File: config.mk
export PLATFORM = ihp-sg13g2
export DESIGN_NAME = vga_sync_gen
export DESIGN_NICKNAME = d
export VERILOG_FILES = /design/src/rtl/vga_timing_pkg.sv /design/src/rtl/mod_counter.sv /design/src/rtl/vga_sync_gen.sv
export SDC_FILE = /design/constraint.sdc
export NUM_CORES = 1
export LEC_CHECK = 0
export BUFFER_PORTS_ARGS = -buffer_cell sg13g2_buf_4
export CAP_MARGIN = 5
export CORE_MARGIN = 20
export CORE_UTILIZATION = 59
export CTS_CLUSTER_SIZE = 4
export DETAILED_ROUTE_END_ITERATION = 7
export GPL_ROUTABILITY_DRIVEN = 0
export HOLD_SLACK_MARGIN = 0.05
export MAX_ROUTING_LAYER = Metal4
export PLACE_DENSITY = 0.91
export SYNTH_ARGS = -nofsm -noshare
export SYNTH_HDL_FRONTEND = slang
export SYNTH_SLANG_ARGS = --single-unit
File: constraint.sdc
create_clock -name clk -period 2.2 [get_ports clk]
set_input_delay 0.11 -clock clk [delete_from_list [all_inputs] [get_ports clk]]
set_output_delay 0.11 -clock clk [all_outputs]
set_load 0.01 [all_outputs]
File: src/rtl/vga_timing_pkg.sv
// ----------------------------------------------------------------------------
// vga_timing_pkg
//   Shared VGA timing constants for 640x480@60 (25 MHz pixel rate), the
//   derivation of total line/frame lengths, sync-polarity constants and a
//   small helper that maps "inside the sync pulse" onto the output level.
//   No ports; imported by vga_sync_gen.
// ----------------------------------------------------------------------------
package vga_timing_pkg;

    // Horizontal timing, in pixels
    localparam int VGA_H_VISIBLE = 640;
    localparam int VGA_H_FRONT   = 16;
    localparam int VGA_H_SYNC    = 96;
    localparam int VGA_H_BACK    = 48;

    // Vertical timing, in lines
    localparam int VGA_V_VISIBLE = 480;
    localparam int VGA_V_FRONT   = 10;
    localparam int VGA_V_SYNC    = 2;
    localparam int VGA_V_BACK    = 33;

    // Sync polarity: the level driven while the sync pulse is active
    localparam logic SYNC_ACTIVE_LOW  = 1'b0;
    localparam logic SYNC_ACTIVE_HIGH = 1'b1;

    // Full period of one axis (visible + porches + sync)
    function automatic int span_total(input int visible, input int front,
                                      input int sync, input int back);
        return visible + front + sync + back;
    endfunction

    localparam int VGA_H_TOTAL = span_total(VGA_H_VISIBLE, VGA_H_FRONT,
                                            VGA_H_SYNC, VGA_H_BACK);   // 800
    localparam int VGA_V_TOTAL = span_total(VGA_V_VISIBLE, VGA_V_FRONT,
                                            VGA_V_SYNC, VGA_V_BACK);   // 525

    // Output level of a sync line given whether the pulse is active
    function automatic logic sync_level(input logic active, input logic pol);
        return active ? pol : ~pol;
    endfunction

endpackage

File: src/rtl/mod_counter.sv
// ----------------------------------------------------------------------------
// mod_counter
//   Modulo-N up counter with enable. Counts 0..N-1 and wraps to 0.
//   carry is combinational: high on the cycle an enabled count will wrap,
//   so it can directly enable a cascaded counter.
// Ports:
//   clk    in   system clock
//   rst    in   asynchronous active-high reset (count -> 0)
//   en     in   advance enable
//   count  out  current count, WIDTH bits
//   carry  out  en && count == N-1
// ----------------------------------------------------------------------------
module mod_counter #(
    parameter int N     = 800,
    parameter int WIDTH = 10
) (
    input  logic             clk,
    input  logic             rst,
    input  logic             en,
    output logic [WIDTH-1:0] count,
    output logic             carry
);

    localparam logic [WIDTH-1:0] LAST = WIDTH'(N - 1);

    assign carry = en && (count == LAST);

    always_ff @(posedge clk or posedge rst) begin
        if (rst) begin
            count <= '0;
        end else if (en) begin
            count <= carry ? '0 : count + 1'b1;
        end
    end

endmodule

File: src/rtl/vga_sync_gen.sv
// ----------------------------------------------------------------------------
// vga_sync_gen
//   VGA horizontal/vertical timing generator running in the system clock
//   domain, advanced by a one-clk pixel enable from the clock divider.
//   Two cascaded mod_counters hold the raw position; the top decodes sync
//   and visible regions and registers every output, so all outputs lag the
//   counters by one clk and are mutually aligned.
// Ports:
//   clk          in   system clock
//   rst          in   asynchronous active-high reset
//   pix_tick     in   pixel enable (may be held high continuously)
//   hsync        out  horizontal sync, active level SYNC_POL
//   vsync        out  vertical sync, active level SYNC_POL
//   video_on     out  displayed coordinate is inside the visible area
//   pix_x        out  displayed horizontal coordinate, CNT_W bits
//   pix_y        out  displayed vertical coordinate, CNT_W bits
//   frame_start  out  one-clk pulse alongside the first display of (0,0)
//                     after a frame wrap (none for the first frame after reset)
// Counter width must satisfy H_TOTAL <= 2**CNT_W and V_TOTAL <= 2**CNT_W.
// ----------------------------------------------------------------------------
module vga_sync_gen
    import vga_timing_pkg::*;
#(
    parameter int   H_VISIBLE = VGA_H_VISIBLE,
    parameter int   H_FRONT   = VGA_H_FRONT,
    parameter int   H_SYNC    = VGA_H_SYNC,
    parameter int   H_BACK    = VGA_H_BACK,
    parameter int   V_VISIBLE = VGA_V_VISIBLE,
    parameter int   V_FRONT   = VGA_V_FRONT,
    parameter int   V_SYNC    = VGA_V_SYNC,
    parameter int   V_BACK    = VGA_V_BACK,
    parameter logic SYNC_POL  = SYNC_ACTIVE_LOW,
    parameter int   CNT_W     = 10
) (
    input  logic             clk,
    input  logic             rst,
    input  logic             pix_tick,
    output logic             hsync,
    output logic             vsync,
    output logic             video_on,
    output logic [CNT_W-1:0] pix_x,
    output logic [CNT_W-1:0] pix_y,
    output logic             frame_start
);

    localparam int H_TOTAL = span_total(H_VISIBLE, H_FRONT, H_SYNC, H_BACK);
    localparam int V_TOTAL = span_total(V_VISIBLE, V_FRONT, V_SYNC, V_BACK);

    // Inclusive sync windows and visible limits in counter width
    localparam logic [CNT_W-1:0] H_SYNC_FIRST = CNT_W'(H_VISIBLE + H_FRONT);
    localparam logic [CNT_W-1:0] H_SYNC_LAST  = CNT_W'(H_VISIBLE + H_FRONT + H_SYNC - 1);
    localparam logic [CNT_W-1:0] V_SYNC_FIRST = CNT_W'(V_VISIBLE + V_FRONT);
    localparam logic [CNT_W-1:0] V_SYNC_LAST  = CNT_W'(V_VISIBLE + V_FRONT + V_SYNC - 1);
    localparam logic [CNT_W-1:0] H_VIS_LIMIT  = CNT_W'(H_VISIBLE);
    localparam logic [CNT_W-1:0] V_VIS_LIMIT  = CNT_W'(V_VISIBLE);

    logic [CNT_W-1:0] h_cnt;
    logic [CNT_W-1:0] v_cnt;
    logic             line_carry;
    logic             frame_wrap;

    // Horizontal counter advances on each pixel tick
    mod_counter #(
        .N     (H_TOTAL),
        .WIDTH (CNT_W)
    ) u_h_counter (
        .clk   (clk),
        .rst   (rst),
        .en    (pix_tick),
        .count (h_cnt),
        .carry (line_carry)
    );

    // Vertical counter advances only on a line carry; its carry is therefore
    // a tick taken at (H_TOTAL-1, V_TOTAL-1), i.e. the frame wrap.
    mod_counter #(
        .N     (V_TOTAL),
        .WIDTH (CNT_W)
    ) u_v_counter (
        .clk   (clk),
        .rst   (rst),
        .en    (line_carry),
        .count (v_cnt),
        .carry (frame_wrap)
    );

    // Region decode of the current counter position
    logic h_sync_zone;
    logic v_sync_zone;
    logic visible;

    always_comb begin
        h_sync_zone = (h_cnt >= H_SYNC_FIRST) && (h_cnt <= H_SYNC_LAST);
        v_sync_zone = (v_cnt >= V_SYNC_FIRST) && (v_cnt <= V_SYNC_LAST);
        visible     = (h_cnt < H_VIS_LIMIT) && (v_cnt < V_VIS_LIMIT);
    end

    // frame_wrap_q is in phase with the counters (high on the clk they read
    // (0,0) after a wrap); one more register lines frame_start up with the
    // registered coordinates. frame_wrap needs pix_tick and the counters
    // move on that tick, so the pulse is one clk wide for any tick spacing.
    logic frame_wrap_q;

    always_ff @(posedge clk or posedge rst) begin
        if (rst) begin
            hsync        <= ~SYNC_POL;
            vsync        <= ~SYNC_POL;
            video_on     <= 1'b0;
            pix_x        <= '0;
            pix_y        <= '0;
            frame_wrap_q <= 1'b0;
            frame_start  <= 1'b0;
        end else begin
            hsync        <= sync_level(h_sync_zone, SYNC_POL);
            vsync        <= sync_level(v_sync_zone, SYNC_POL);
            video_on     <= visible;
            pix_x        <= h_cnt;
            pix_y        <= v_cnt;
            frame_wrap_q <= frame_wrap;
            frame_start  <= frame_wrap_q;
        end
    end

endmodule

**Word-level counts from Yosys, hierarchy flattened**

Index checks and enable logic that the tools add are counted.

- Flip-flop bits (word level): 45
- Logic and storage cells: 28
- Memories kept: 0
- Latch bits: 0
- Bits in read-only memories: 0
- Input port bits: 3
- RAM bits: 0

- Equal/unequal tests: 2
- Shift-type cells: 0
- Reductions and logical operators: 5
- Bitwise logic cells: 0
- Order comparisons: 6
- Multiplexer cells: 4
- Multipliers: 0
- Add/subtract/negate cells: 2
- Divide/modulo/power cells: 0

Operators by type and width:

| kind | number |
|---|---|
| 10-bit by 1-bit adder with 10-bit output, second input constant | 2 |
| 10-bit equality test, second input constant | 2 |
| 10-bit 2-to-1 mux | 2 |
| 10-bit greater-or-equal comparator, second input constant | 1 |
| 10-bit by 9-bit greater-or-equal comparator with 1-bit output, second input constant | 1 |
| 10-bit <= comparator, second input constant | 1 |
| 10-bit by 9-bit <= comparator with 1-bit output, second input constant | 1 |
| 10-bit less-than comparator, second input constant | 1 |
| 10-bit by 9-bit less-than comparator with 1-bit output, second input constant | 1 |
| 1-bit logical AND | 5 |
| 1-bit 2-to-1 mux | 2 |

**Longest topological paths before layout**

Gate-level depths: netlist (run 1).

- Depth after elaboration: 4
- Mapped depth: 5
- Gate-level depth less buffers: 4

**Modules after synthesis**

A second synthesis (run 1) with hierarchy kept.

- Cells, all modules: 129
- Area total of the unflattened synthesis: 3160.7 µm²

Modules (own cells, without submodules):

| module | area an instance (µm²) | instances | sequential area each (µm²) | cells each |
|---|---|---|---|---|
| vga_sync_gen | 1359.0 | 1 | 1224.7 | 39 |
| mod_counter (u_v_counter) | 903.6 | 1 | 489.9 | 47 |
| mod_counter (u_h_counter) | 898.1 | 1 | 489.9 | 43 |

**Least setup slack after synthesis (run 1)**

No wires, ideal clock.

- Path kind: register to register
- Start point: register u_h_counter.count[2]
- End point: register u_v_counter.count[3]
- Setup time: 125 ps
- Period minus slack after synthesis: 969 ps
- Cell stages (with the launch flop): 5
- Data required time: 2075 ps
- Data arrival time: 844 ps
- Slack: 1231 ps
- Cell sequence: dfrbpq_1 -> nand4_1 -> nor4_2 -> a21o_1 -> a21oi_1

- Cells in the longest elaborated chain, start to end: 4

Ends and longest elaborated chain:

| item | RTL line | RTL |
|---|---|---|
| from (decl) | mod_counter.sv:20 | `output logic [WIDTH-1:0] count,` |
| from (signal assigned) | mod_counter.sv:32 | `count <= carry ? '0 : count + 1'b1;` |
| 10-bit equality test * | mod_counter.sv:26 | `assign carry = en && (count == LAST);` |
| 1-bit logical AND * | mod_counter.sv:26 |  |
| 1-bit logical AND | mod_counter.sv:26 |  |
| 10-bit 2-to-1 mux | mod_counter.sv:32 |  |
| to (signal assigned) | mod_counter.sv:32 |  |
| to (decl) | mod_counter.sv:20 |  |

Mark *: on every way between the ends. The rest lies on a longest branch, timed or not.
A chain may end at the register's enable or synchronous reset.

**Worst setup path in the final report (run 1)**

- Start point: input port pix_tick
- End point: register u_v_counter.count[3]

- Cells in the longest elaborated chain, start to end: 3

Ends and longest elaborated chain:

| item | RTL line | RTL |
|---|---|---|
| from (decl) | vga_sync_gen.sv:37 | `input logic pix_tick,` |
| 1-bit logical AND * | mod_counter.sv:26 |  |
| 1-bit logical AND | mod_counter.sv:26 |  |
| 10-bit 2-to-1 mux | mod_counter.sv:32 |  |

Marked as above.

==> results of run 1 <==
-- cell usage after synthesis (2+ instances only) --
master | count | area, um2
sg13g2_nor2_1 | 4 | 29.0
sg13g2_nand2_1 | 7 | 50.8
sg13g2_nor3_1 | 4 | 36.3
sg13g2_a21o_1 | 3 | 38.1
sg13g2_dfrbpq_1 | 45 | 2200
sg13g2_xnor2_1 | 11 | 160
sg13g2_or2_1 | 3 | 27.2
sg13g2_nand3_1 | 8 | 72.6
sg13g2_and4_1 | 2 | 29.0
sg13g2_inv_1 | 6 | 32.7
sg13g2_buf_2 | 2 | 18.1
sg13g2_a21oi_1 | 4 | 36.3
sg13g2_o21ai_1 | 4 | 36.3
sg13g2_xor2_1 | 3 | 43.5
sg13g2_and3_1 | 5 | 63.5
sg13g2_nand4_1 | 6 | 65.3
sg13g2_nor4_2 | 2 | 43.5
sg13g2_nor4_1 | 3 | 32.7
-- layer usage --
| layer | routed length [um] | GRT usage [%] |
|---|---|---|
| Metal5 | 0 | - |
| Metal4 | 183 | 0 |
| Metal3 | 1860 | 7.44 |
| Metal2 | 2420 | 14.6 |
-- power groups by stage --
| stage | combinational (mW) | sequential, mW | clock, mW |
|---|---|---|---|
| floorplan | 0.0785 | 1.33 | 0 |
| global placement | 0.168 | 1.33 | 0 |
| detailed placement | 0.173 | 1.34 | 0 |
| CTS | 0.174 | 1.33 | 0.326 |
| global route | 0.184 | 1.33 | 0.356 |
| finish | 0.168 | 1.32 | 0.318 |
-- sequential cells by signal, summed over array words and instances (netlist names) --
name	cells
frame_start	1
frame_wrap_q	1
hsync	1
pix_x	10
pix_y	10
u_h_counter.count	10
u_v_counter.count	10
video_on	1
vsync	1
-- stage by stage --
stage	worst slack [ps]	hold WS [ps]	total power, mW	std cells
5_1_grt	951	141	1.87	173
3_3_place_gp	1130	186	1.50	160
3_5_place_dp	1090	192	1.51	160
4_1_cts	1020	153	1.83	173
6_report	1010	156	1.81	173
2_1_floorplan	1100	183	1.41	130
-- critical path, stage by stage --
cell and delay, ps:
sg13g2_dlygate4sd3_1 350, sg13g2_buf_4 100, sg13g2_nand4_1 250, sg13g2_nor4_2 260, sg13g2_nand3_1 130, sg13g2_a21oi_1 90
-- kinds of logic after synthesis --
kind of cell	after synthesis
AOI/OAI and AO/OA	12
xor gates and xnor gates	14
buffers and inverters	8
DFF	45
muxes	1
and+or+nand+nor	50
-- placed cells by master (no fill, tap or decap) --
cell type / netlist / final
sg13g2_dlygate4sd3_1: 0 / 1
sg13g2_nor4_2: 2 / 2
sg13g2_nor3_1: 4 / 4
sg13g2_o21ai_1: 4 / 4
sg13g2_and4_1: 2 / 2
sg13g2_mux2_1: 1 / 1
sg13g2_and3_1: 5 / 5
sg13g2_and3_2: 1 / 1
sg13g2_a21oi_1: 4 / 4
sg13g2_a221oi_1: 1 / 1
sg13g2_nor2_2: 1 / 1
sg13g2_nor3_2: 1 / 1
sg13g2_dfrbpq_1: 45 / 45
sg13g2_a21o_1: 3 / 3
sg13g2_nand2_1: 7 / 7
sg13g2_inv_1: 6 / 9
sg13g2_nor2b_1: 1 / 1
sg13g2_nand3_1: 8 / 8
sg13g2_or2_1: 3 / 3
sg13g2_nor2_1: 4 / 4
sg13g2_nand4_1: 6 / 6
sg13g2_buf_1: 0 / 6
sg13g2_xor2_1: 3 / 3
sg13g2_and2_1: 1 / 1
sg13g2_xnor2_1: 11 / 11
sg13g2_nand3b_1: 1 / 1
sg13g2_nor4_1: 3 / 3
sg13g2_buf_4: 0 / 35
-- path summary, 6_finish.rpt --
path | to | startpoint | cells after the start
max in group asynchronous | video_on | rst | 5
min | u_h_counter.count[6] | rst | 2
min in group clk | frame_start | frame_wrap_q | 0
max | u_v_counter.count[3] | pix_tick | 6
min reg2reg | frame_start | frame_wrap_q | 0
max reg2reg | u_v_counter.count[3] | u_h_counter.count[2] | 4
-- final cells by class --
cell class                 count  area [um2]
sequential                    45        2200
fill                         209        1240
multi-input combinational     77         867
timing repair buffer          33         437
clock buffer                   9         131
inverter                       6        32.7
clock inverter                 3        16.3
-- timing repair --
item / CTS / global route
hold endpoints to repair: 1 / 0
setup buffers: 0 / 0
hold buffers: 1 / 0
==> out/qor_table.md, run 1 <==
| Result | Reported | Unit |
|:---|:---|:---|
| Post-synthesis average cell area | 24.0 | um2 |
| Final setup violating endpoints | 0 | - |
| Via Count | 1117 | - |
| Grt ovf | 0 | - |
| Antenna Diode Count | 0 | - |
| Clock skew | 5.70 | ps |
| Switching part of the total | 16.9 | % |
| Cell area after synthesis | 0.00312 | mm2 |
| Insertion delay of the later-clocked pin in the worst-skew pair | 220 | ps |
| Arrival time of data at the critical path endpoint | 1290 | ps |
| Warning count from the yosys run | 1 | - |
| Synthesized-area fraction occupied by and/or/nand/nor cells | 16.7 | % |
| Number of instances resized during post-cts repair | 0 | - |
| Leakage component of the power | 101 | nW |
| Core footprint | 0.00493 | mm2 |
| Synthesis-to-finish area growth | 18.1 | % |
| Total die area | 0.0127 | mm2 |
| Max-fanout violation count | 0 | - |
| Buffer levels on the longest clock path | 2 | - |
| Unrepaired setup endpoints after global routing | false | - |
| Required time at the worst-slack endpoint | 2310 | ps |
| PD cells | 491 | mW/mm2 |
| Compound-cell area share of the yosys netlist | 4.01 | % |
| Result of the run | finished clean | - |
| CTS H-tree lvls | 3 | - |
| Vias per cell | 6.46 | - |
| Clock-pin slew on the worst setup and hold paths | 50 | ps |
| Largest fanout on the critical path | 5 | - |
| HPWL after detailed placement | 3280 | um |
| Register-to-register path setup slack | 1080 | ps |
| Cell count after synthesis | 130 | - |
| Number of remaining DRC errors | 0 | - |
| Synthesized net count | 133 | - |
| Post-route cell area | 0.00369 | mm2 |
| Crit. End Element | flip-flop | - |
| Net total in the final layout | 175 | - |
| Minimum period implied by the final worst setup slack | 1190 | ps |
| Tap cell instance count | 0 | - |
| Number of global-route vias before repair | 1088 | - |
| Mux contribution to synthesized area | 0.581 | % |
| Hold violation total from the final report | 0 | - |
| CTS tree | built | - |
| Final core occ | 74.8 | % |
| Measured slew at the worst slew-check pin | 277 | ps |
| Area share of xor/xnor cells in the synthesized design | 6.51 | % |
| Worst vdd rail ir drop | 0.00495 | V |
| Most frequently used flop master after synthesis | sg13g2_dfrbpq_1 | - |
| Maximum number of pins on one net before global-route repair | 9 | - |
| Final wirelength | 4470 | um |
| Slew HR | 88.9 | % |
| Type of the most critical hold path | in -> async | - |
| Clock network power share | 17.6 | % |
| Max Slew Vio Count | 0 | - |
| Synthesized flop and latch total | 45 | - |
| Max Clk Rate | 841 | MHz |
| Number of buffers inserted during clock tree synthesis | 9 | - |
| Combinational power share | 9.3 | % |
| Placed instance area | 0.00353 | mm2 |
| TritonCTS sink count | 45 | - |
| Fin crit share | 54.0 | % |
| Clock tree root buffer cell | sg13g2_buf_4 | - |
| All-Layer GR Usage | 7.35 | % |
| Net switching power figure | 0.307 | mW |
| Initial antenna violation count | 0 | - |
| Number of buffers added on ports | 26 | - |
| Proportion of power drawn by flip-flops and latches | 73.2 | % |
| Sequential element share of the synthesized area | 70.6 | % |
| Initial Utilization | 63.3 | % |
| Proportion of layout cells with a drive suffix above 1 | 23.1 | % |
| Std cell rows | 18 | - |
| Wire length of the first global-routing pass | 7040 | um |
| Pre-antenna DRT Iters | 4 | - |
| Average routed wire per standard cell | 25.8 | um |
| Max-cap check violation count | 0 | - |
| Die outline width | 113 | um |
| Cell-internal power | 1.50 | mW |
| Dominant combinational cell family by area after synthesis | simple AND/OR/NAND/NOR gates | - |
| Setup tns final | 0 | ps |
| Distinct cell type count of the synthesized netlist | 26 | - |
| ANT nets after route | 0 | - |
| Vertical die dimension | 113 | um |
| Top-level I/O count | 27 | - |
| Kind of start point of the critical path | input port | - |
| Type of the worst setup path | in -> reg | - |
| DRC marker count from the first detailed-route iteration | 102 | - |
Power figures use the tool's default switching activity.
==> inputs of run 2 (changes only) <==
--- a/config.mk
+++ b/config.mk
@@ -5,16 +5,17 @@
 export SDC_FILE = /design/constraint.sdc
 export NUM_CORES = 1
 export LEC_CHECK = 0
+export ABC_AREA = 1
 export BUFFER_PORTS_ARGS = -buffer_cell sg13g2_buf_4
 export CAP_MARGIN = 5
 export CORE_MARGIN = 20
-export CORE_UTILIZATION = 59
+export CORE_UTILIZATION = 55
 export CTS_CLUSTER_SIZE = 4
 export DETAILED_ROUTE_END_ITERATION = 7
 export GPL_ROUTABILITY_DRIVEN = 0
 export HOLD_SLACK_MARGIN = 0.05
 export MAX_ROUTING_LAYER = Metal4
-export PLACE_DENSITY = 0.91
+export PLACE_DENSITY = 0.85
 export SYNTH_ARGS = -nofsm -noshare
 export SYNTH_HDL_FRONTEND = slang
 export SYNTH_SLANG_ARGS = --single-unit
==> constraint.sdc (replaced) <==
create_clock -name clk -period 1.1 [get_ports clk]
set_input_delay 0.055 -clock clk [delete_from_list [all_inputs] [get_ports clk]]
set_output_delay 0.055 -clock clk [all_outputs]
set_load 0.01 [all_outputs]
==> out/qor_table.md, run 2 <==
| Result | Reported | Unit | Delta |
|:---|:---|:---|:---|
| Net total in the final layout | 236 | - | was 175 |
| Initial antenna violation count | 0 | - | unchanged |
| Crit path largest cell delay | 350 | ps | about the same |
| Multi-input logic area | 991 | um2 | was 867 um2 |
| Most frequently used flop master after synthesis | sg13g2_dfrbpq_1 | - | unchanged |
| Mux contribution to synthesized area | 0 | % | was 0.581% |
| Area fraction of the dominant cell type after synthesis | 66.9 | % | was 70.6% |
| Fill cell total of the finished layout | 239 | - | was 209 |
| Sequential element share of the synthesized area | 66.9 | % | was 70.6% |
| Total die area | 0.0138 | mm2 | was 0.0127 mm2 |
| Worst vdd rail ir drop | 0.00597 | V | was 0.00495 V |
| Clock-pin slew on the worst setup and hold paths | 40 | ps | was 50 ps |
| Fin crit share | 93.3 | % |  |
| Leakage component of the power | 120 | nW | was 101 nW |
| Most frequent cells after synthesis | 45 x sg13g2_dfrbpq_1, 27 x sg13g2_nand2_1, 27 x sg13g2_nor2_1, 22 x sg13g2_inv_1, 16 x sg13g2_nand3_1 | - | was 45 x sg13g2_dfrbpq_1, 11 x sg13g2_xnor2_1, 8 x sg13g2_nand3_1, 7 x sg13g2_nand2_1 |
| Synthesized flop and latch total | 45 | - | unchanged |
| Setup tns final | 0 | ps | unchanged |
| Design Power | 3.80 | mW | was 1.81 mW |
| Post-route cell area | 0.00402 | mm2 | was 0.00369 mm2 |
| Average routed wire per standard cell | 23.1 | um | was 25.8 um |
| Kind of start point of the critical path | input port | - | unchanged |
| Category of cells accounting for the largest share of critical-path delay | buffers and inverters | - | was simple AND/OR/NAND/NOR gates |
| Grt ovf | 0 | - | unchanged |
| Final wirelength | 5400 | um | was 4470 um |
| Std cell rows | 19 | - | was 18 |
| Cell area after synthesis | 0.00330 | mm2 | was 0.00312 mm2 |
| Type of the worst setup path | in -> reg | - | unchanged |
| Synthesized net count | 180 | - | was 133 |
| Synth area leader | sg13g2_dfrbpq_1 | - | unchanged |
| Final worst slack | 73.3 | ps | was 1010 ps |
| Max Slew Vio Count | 0 | - | unchanged |
| Clock tree root buffer cell | sg13g2_buf_4 | - | unchanged |
| Top-level I/O count | 27 | - | unchanged |
| Vertical die dimension | 117 | um | was 113 um |
| Cell count after synthesis | 177 | - | was 130 |
| Number of remaining DRC errors | 0 | - | unchanged |
| Result of the run | finished clean | - | unchanged |
| Buffer levels on the longest clock path | 2 | - | unchanged |
| Max-cap check violation count | 0 | - | unchanged |
| Setup slack at placement | -1.79 | ps | was 1090 ps |
| Number of buffers inserted during clock tree synthesis | 9 | - | unchanged |
| Most common cell in the netlist | sg13g2_dfrbpq_1 | - | unchanged |
| TritonCTS sink count | 45 | - | unchanged |
| Insertion delay of the later-clocked pin in the worst-skew pair | 230 | ps | was 220 ps |
| Proportion of layout cells with a drive suffix above 1 | 23.1 | % | about the same |
| Largest fanout on the critical path | 6 | - | was 5 |
| CTS tree | built | - | unchanged |
| Final setup violating endpoints | 0 | - | unchanged |
| Measured slew at the worst slew-check pin | 206 | ps | was 277 ps |
| Core footprint | 0.00552 | mm2 | was 0.00493 mm2 |
| Synthesized-area fraction occupied by and/or/nand/nor cells | 23.5 | % | was 16.7% |
| Slowest CP cell | sg13g2_dlygate4sd3_1 | - | unchanged |
| Arrival time of data at the critical path endpoint | 1130 | ps | was 1290 ps |
| Synth top area cells | sg13g2_dfrbpq_1 67%, sg13g2_nand2_1 5.9%, sg13g2_nor2_1 5.9% | - | was sg13g2_dfrbpq_1 71%, sg13g2_xnor2_1 5.1%, sg13g2_nand3_1 2.3% |
| CTS H-tree lvls | 3 | - | unchanged |
| Clock skew | 5.56 | ps | was 5.70 ps |
| DRC marker count from the first detailed-route iteration | 96 | - | was 102 |
| All-Layer GR Usage | 8.05 | % | was 7.35% |
| Dominant combinational cell family by area after synthesis | simple AND/OR/NAND/NOR gates | - | unchanged |
| PD cells | 945 | mW/mm2 | was 491 mW/mm2 |
| Area share of xor/xnor cells in the synthesized design | 3.08 | % | was 6.51% |
| Distinct cell type count of the synthesized netlist | 20 | - | was 26 |
| Die outline width | 117 | um | was 113 um |
| Max Clk Rate | 974 | MHz |  |
| Most frequent cells in the layout | 42 x sg13g2_dfrbpq_1, 35 x sg13g2_buf_4, 25 x sg13g2_inv_1 | - | was 45 x sg13g2_dfrbpq_1, 35 x sg13g2_buf_4, 11 x sg13g2_xnor2_1 |
| Vias per cell | 5.85 | - | was 6.46 |
| Via Count | 1369 | - | was 1117 |
| Number of global-route vias before repair | 1324 | - | was 1088 |
| HPWL after detailed placement | 4020 | um | was 3280 um |
| Max-fanout violation count | 0 | - | unchanged |
| Minimum period implied by the final worst setup slack | 1030 | ps |  |
| Pre-antenna DRT Iters | 4 | - | unchanged |
| Synthesis-to-finish area growth | 22.0 | % | was 18.1% |
| Wire length of the first global-routing pass | 8760 | um | was 7040 um |
| Required time at the worst-slack endpoint | 1210 | ps | was 2310 ps |
| Initial Utilization | 59.8 | % | was 63.3% |
| Sequence of cells on the critical path | dlygate4sd3_1, buf_4, nand2_1, nor2_1, nand2_2, nor2_2, buf_2, nand2_1, nor2_1, a21oi_1 | - | was dlygate4sd3_1, buf_4, nand4_1, nor4_2, nand3_1, a21oi_1 |
| Leading cell type in the layout, fill and taps excluded | sg13g2_dfrbpq_1 | - | unchanged |
| Number of buffers added on ports | 26 | - | unchanged |
| Tap cell instance count | 0 | - | unchanged |
| Crit. End Element | flip-flop | - | unchanged |
| Post-synthesis average cell area | 18.6 | um2 | was 24.0 um2 |
| Warning count from the yosys run | 1 | - | unchanged |
| Slew HR | 91.8 | % | was 88.9% |
| Compound-cell area share of the yosys netlist | 2.48 | % | was 4.01% |
| Area used by sequential logic in the layout | 0.00221 | mm2 | was 0.00220 mm2 |
| Maximum number of pins on one net before global-route repair | 9 | - | unchanged |
| ANT nets after route | 0 | - | unchanged |
| Unrepaired setup endpoints after global routing | false | - | unchanged |
| Antenna Diode Count | 0 | - | unchanged |
| Type of the most critical hold path | in -> async | - | unchanged |
| Buf/Inv on CP | 3 | - | was 2 |
| Hold violation total from the final report | 0 | - | unchanged |
| Placed instance area | 0.00376 | mm2 | was 0.00353 mm2 |
## run 2: final cells by class
cell class	count	share of cell area [%]
clock inverter	3	0.406
clock buffer	9	3.25
sequential	45	55.0
inverter	22	2.98
multi-input combinational	109	24.6
timing repair buffer	46	13.8
## run 2: per-layer routing
layer / global-route usage (%) / vias up / routed length [um]
Metal2: 16.0 / 608 / 3050
Metal3: 8.07 / 50 / 2090
Metal4: 0.0685 / 0 / 265
Metal1: - / 711 / -
Metal5: - / - / 0
## run 2: cell families (layout without fill, tap and decap cells)
| logic type | Yosys count | after routing |
|---|---|---|
| xor+xnor | 7 | 7 |
| buf+inv | 23 | 80 |
| simple gates | 93 | 93 |
| compound gates | 9 | 9 |
| flops | 45 | 45 |
## run 2: repair_timing
action | CTS | global route
setup endpoints to repair | 3 | 11
pin swaps | 1 | 2
hold buffers | 1 | 0
gates resized for setup | 1 | 10
hold endpoints to repair | 1 | 0
setup buffers | 1 | 4
## run 2: final timing paths
check	start	to	slack [ps]	cells past startpoint
max in group asynchronous	rst	u_v_counter.count[6]	650	4
setup reg to reg	u_h_counter.count[4]	u_v_counter.count[7]	100	8
hold reg to reg	frame_wrap_q	frame_start	220	0
setup / recovery	pix_tick	u_v_counter.count[7]	70	10
min in group clk	frame_wrap_q	frame_start	220	0
hold / removal	rst	pix_x[0]	160	2
## run 2: report_power, final
part           internal (mW)  total (mW)  switching (mW)
clock                  0.309       0.649           0.341
combinational          0.248       0.472           0.223
sequential              2.55        2.68           0.126
total                   3.11        3.80           0.690
## run 2: metrics by stage
stage / hold WS [ps] / utilization [%] / cells
after floorplan: 128 / - / 177
after global placement: 184 / 68.2 / 216
after detailed placement: 190 / 68.2 / 216
after CTS: 158 / 71.4 / 230
after global routing: 170 / 72.9 / 234
final: 156 / 72.9 / 234
## run 2: worst register-to-register path, stage by stage (launching register included)
cell and delay (ps):
sg13g2_dfrbpq_1 210, sg13g2_inv_1 90, sg13g2_nor2_1 80, sg13g2_nand2b_1 70
sg13g2_nor2_2 110, sg13g2_buf_2 120, sg13g2_nand2_1 80, sg13g2_nor2_1 80
sg13g2_a21oi_1 40
==> inputs of run 3 (changes only) <==
--- a/config.mk
+++ b/config.mk
@@ -8,8 +8,11 @@
 export ABC_AREA = 1
 export BUFFER_PORTS_ARGS = -buffer_cell sg13g2_buf_4
 export CAP_MARGIN = 5
+export CELL_PAD_IN_SITES_DETAIL_PLACEMENT = 1
+export CELL_PAD_IN_SITES_GLOBAL_PLACEMENT = 2
 export CORE_MARGIN = 20
-export CORE_UTILIZATION = 55
+export CORE_UTILIZATION = 38
+export CTS_BUF_LIST = sg13g2_buf_16
 export CTS_CLUSTER_SIZE = 4
 export DETAILED_ROUTE_END_ITERATION = 7
 export GPL_ROUTABILITY_DRIVEN = 0
==> out/qor_table.md, run 3 (synthesized netlist as in run 2, its figures left out) <==
| Result | Reported | Unit | Delta |
|:---|:---|:---|:---|
| Number of global-route vias before repair | 1436 | - | was 1324 |
| Arrival time of data at the critical path endpoint | 1080 | ps | was 1130 ps |
| Number of buffers inserted during clock tree synthesis | 9 | - | unchanged |
| CTS tree | built | - | unchanged |
| Maximum number of pins on one net before global-route repair | 9 | - | unchanged |
| Kind of start point of the critical path | flip-flop | - | was input port |
| Clock tree root buffer cell | sg13g2_buf_16 | - | was sg13g2_buf_4 |
| Clock skew | 8.26 | ps | was 5.56 ps |
| R2R Path End | u_v_counter.count[5] | - | was u_v_counter.count[7] |
| Unrepaired setup endpoints after global routing | true | - | was false |
| Leading cell type in the layout, fill and taps excluded | sg13g2_dfrbpq_1 | - | unchanged |
| Core footprint | 0.00805 | mm2 | was 0.00552 mm2 |
| Wire length of the first global-routing pass | 9220 | um | was 8760 um |
| Crit. End Element | flip-flop | - | unchanged |
| Grt ovf | 0 | - | unchanged |
| Required time at the worst-slack endpoint | 1140 | ps | was 1210 ps |
| Max-cap check violation count | 0 | - | unchanged |
| Placed instance area | 0.00382 | mm2 | was 0.00376 mm2 |
| Metal2 GRT Util | 13.3 | % | was 16.0% |
| Most used routing layer in global routing | Metal2 | - | unchanged |
| Hold violation total from the final report | 0 | - | unchanged |
| Max-fanout violation count | 0 | - | unchanged |
| Insertion delay of the later-clocked pin in the worst-skew pair | 160 | ps | was 230 ps |
| Buffer levels on the longest clock path | 2 | - | unchanged |
| Net total in the final layout | 238 | - | was 236 |
| Metal4 capacity usage during global routing | 0.107 | % | was 0.0685% |
| All-Layer GR Usage | 6.64 | % | was 8.05% |
| Largest fanout on the critical path | 6 | - | unchanged |
| Final setup violating endpoints | 0 | - | unchanged |
| Final core occ | 53.5 | % | was 72.9% |
| Max Clk Rate | 958 | MHz | was 974 MHz |
| CTS H-tree lvls | 3 | - | unchanged |
| Final wirelength | 5600 | um | was 5400 um |
| Average routed wire per standard cell | 23.7 | um | was 23.1 um |
| Most frequent cells in the layout | 45 x sg13g2_dfrbpq_1, 27 x sg13g2_buf_4, 26 x sg13g2_nor2_1 | - | was 42 x sg13g2_dfrbpq_1, 35 x sg13g2_buf_4, 25 x sg13g2_inv_1 |
| Type of the most critical hold path | in -> reg | - | was in -> async |
| Std cell rows | 23 | - | was 19 |
| Fin crit share | 94.9 | % | was 93.3% |
| Tap cell instance count | 0 | - | unchanged |
| Initial antenna violation count | 0 | - | unchanged |
| Number of buffers added on ports | 26 | - | unchanged |
| Leakage component of the power | 243 | nW | was 120 nW |
| Pre-antenna DRT Iters | 4 | - | unchanged |
| Number of remaining DRC errors | 0 | - | unchanged |
| Design Power | 4.88 | mW | was 3.80 mW |
| Post-route cell area | 0.00431 | mm2 | was 0.00402 mm2 |
| Cell count of the worst reg-to-reg path | 7 | - | was 8 |
| Fill cell total of the finished layout | 515 | - | was 239 |
| Antenna Diode Count | 0 | - | unchanged |
| Crit path to | u_v_counter.count[5] | - | was u_v_counter.count[7] |
| Die outline width | 133 | um | was 117 um |
| HPWL after detailed placement | 4370 | um | was 4020 um |
| Total die area | 0.0177 | mm2 | was 0.0138 mm2 |
| Global-route track usage on Metal3 | 6.53 | % | was 8.07% |
| Measured slew at the worst slew-check pin | 219 | ps | was 206 ps |
| Register-to-register path setup slack | 60 | ps | was 100 ps |
| Max Slew Vio Count | 0 | - | unchanged |
| DRC marker count from the first detailed-route iteration | 52 | - | was 96 |
| Type of the worst setup path | reg -> reg | - | was in -> reg |
| Vias per cell | 5.63 | - | was 5.85 |
| Minimum period implied by the final worst setup slack | 1040 | ps | was 1030 ps |
| Top-level I/O count | 27 | - | unchanged |
| Setup tns final | 0 | ps | unchanged |
| Worst vdd rail ir drop | 0.0117 | V | was 0.00597 V |
| PD cells | 1130 | mW/mm2 | was 945 mW/mm2 |
| Proportion of layout cells with a drive suffix above 1 | 21.2 | % | was 23.1% |
| Launching element of the worst setup path | u_h_counter.count[9] | - | was pix_tick |
| ANT nets after route | 0 | - | unchanged |
| Synthesis-to-finish area growth | 30.7 | % | was 22.0% |
| Initial Utilization | 40.9 | % | was 59.8% |
| Via Count | 1328 | - | was 1369 |
| TritonCTS sink count | 45 | - | unchanged |
| Vertical die dimension | 133 | um | was 117 um |
| Slew HR | 91.2 | % | was 91.8% |
| Clock-pin slew on the worst setup and hold paths | 20 | ps | was 40 ps |
| Launch point of the worst reg-to-reg path | u_h_counter.count[9] | - | was u_h_counter.count[4] |
| Result of the run | finished clean | - | unchanged |
==> run 3: worst max-delay path, cell delays in order, from the launching register on <==
cell             delay, ps
sg13g2_dfrbpq_1        200
sg13g2_nand2_1         120
sg13g2_nor2_1          130
sg13g2_nand2_2          80
sg13g2_nor2_2           80
sg13g2_buf_2           110
sg13g2_nand3_1         110
sg13g2_a21oi_2          80
==> run 3: worst min-delay path by stage <==
stage                      start              endpoint  slack, ps  cells after the start
floorplan               pix_tick  u_h_counter.count[0]        130                      1
global placement    frame_wrap_q           frame_start        180                      0
detailed placement  frame_wrap_q           frame_start        180                      0
CTS                     pix_tick  u_h_counter.count[0]         60                      2
global route            pix_tick  u_h_counter.count[0]         80                      2
finish                  pix_tick  u_h_counter.count[0]         60                      2
==> run 3: through the flow <==
| stage | setup WS (ps) | cells | hold WS [ps] |
|---|---|---|---|
| after floorplan | 51.6 | 177 | 128 |
| after global placement | 63.6 | 221 | 184 |
| after detailed placement | 0.360 | 221 | 185 |
| after CTS | 11.9 | 235 | 63.0 |
| after global routing | -57.0 | 236 | 78.0 |
| final | 55.9 | 236 | 63.5 |
==> run 3: what timing repair did <==
action                                 in CTS  in global routing
hold buffers                                0                  0
pin swaps                                   1                  1
setup endpoints to repair                   1                  9
setup buffers                               2                  1
gates resized for setup                     0                  5
endpoints found under the hold margin       0                  0
==> run 3: cell type report <==
type	instances	area (um2)	share of cell area, %
Inverter	22	120	2.78
Clock inverter	3	16.3	0.379
Clock buffer	9	408	9.48
Sequential cell	45	2200	51.2
Multi-Input combinational cell	109	974	22.6
Timing Repair Buffer	48	584	13.6
==> run 3: power breakdown <==
group / switching (mW) / internal, mW
Sequential: 0.0902 / 2.56
Combinational: 0.278 / 0.275
Clock: 0.481 / 1.19
Total: 0.849 / 4.03
==> run 3: layer usage <==
| metal | wire length [um] | vias to the layer above |
|---|---|---|
| Metal5 | 0 | - |
| Metal4 | 123 | 0 |
| Metal3 | 2180 | 20 |
| Metal2 | 3290 | 590 |
| Metal1 | - | 718 |
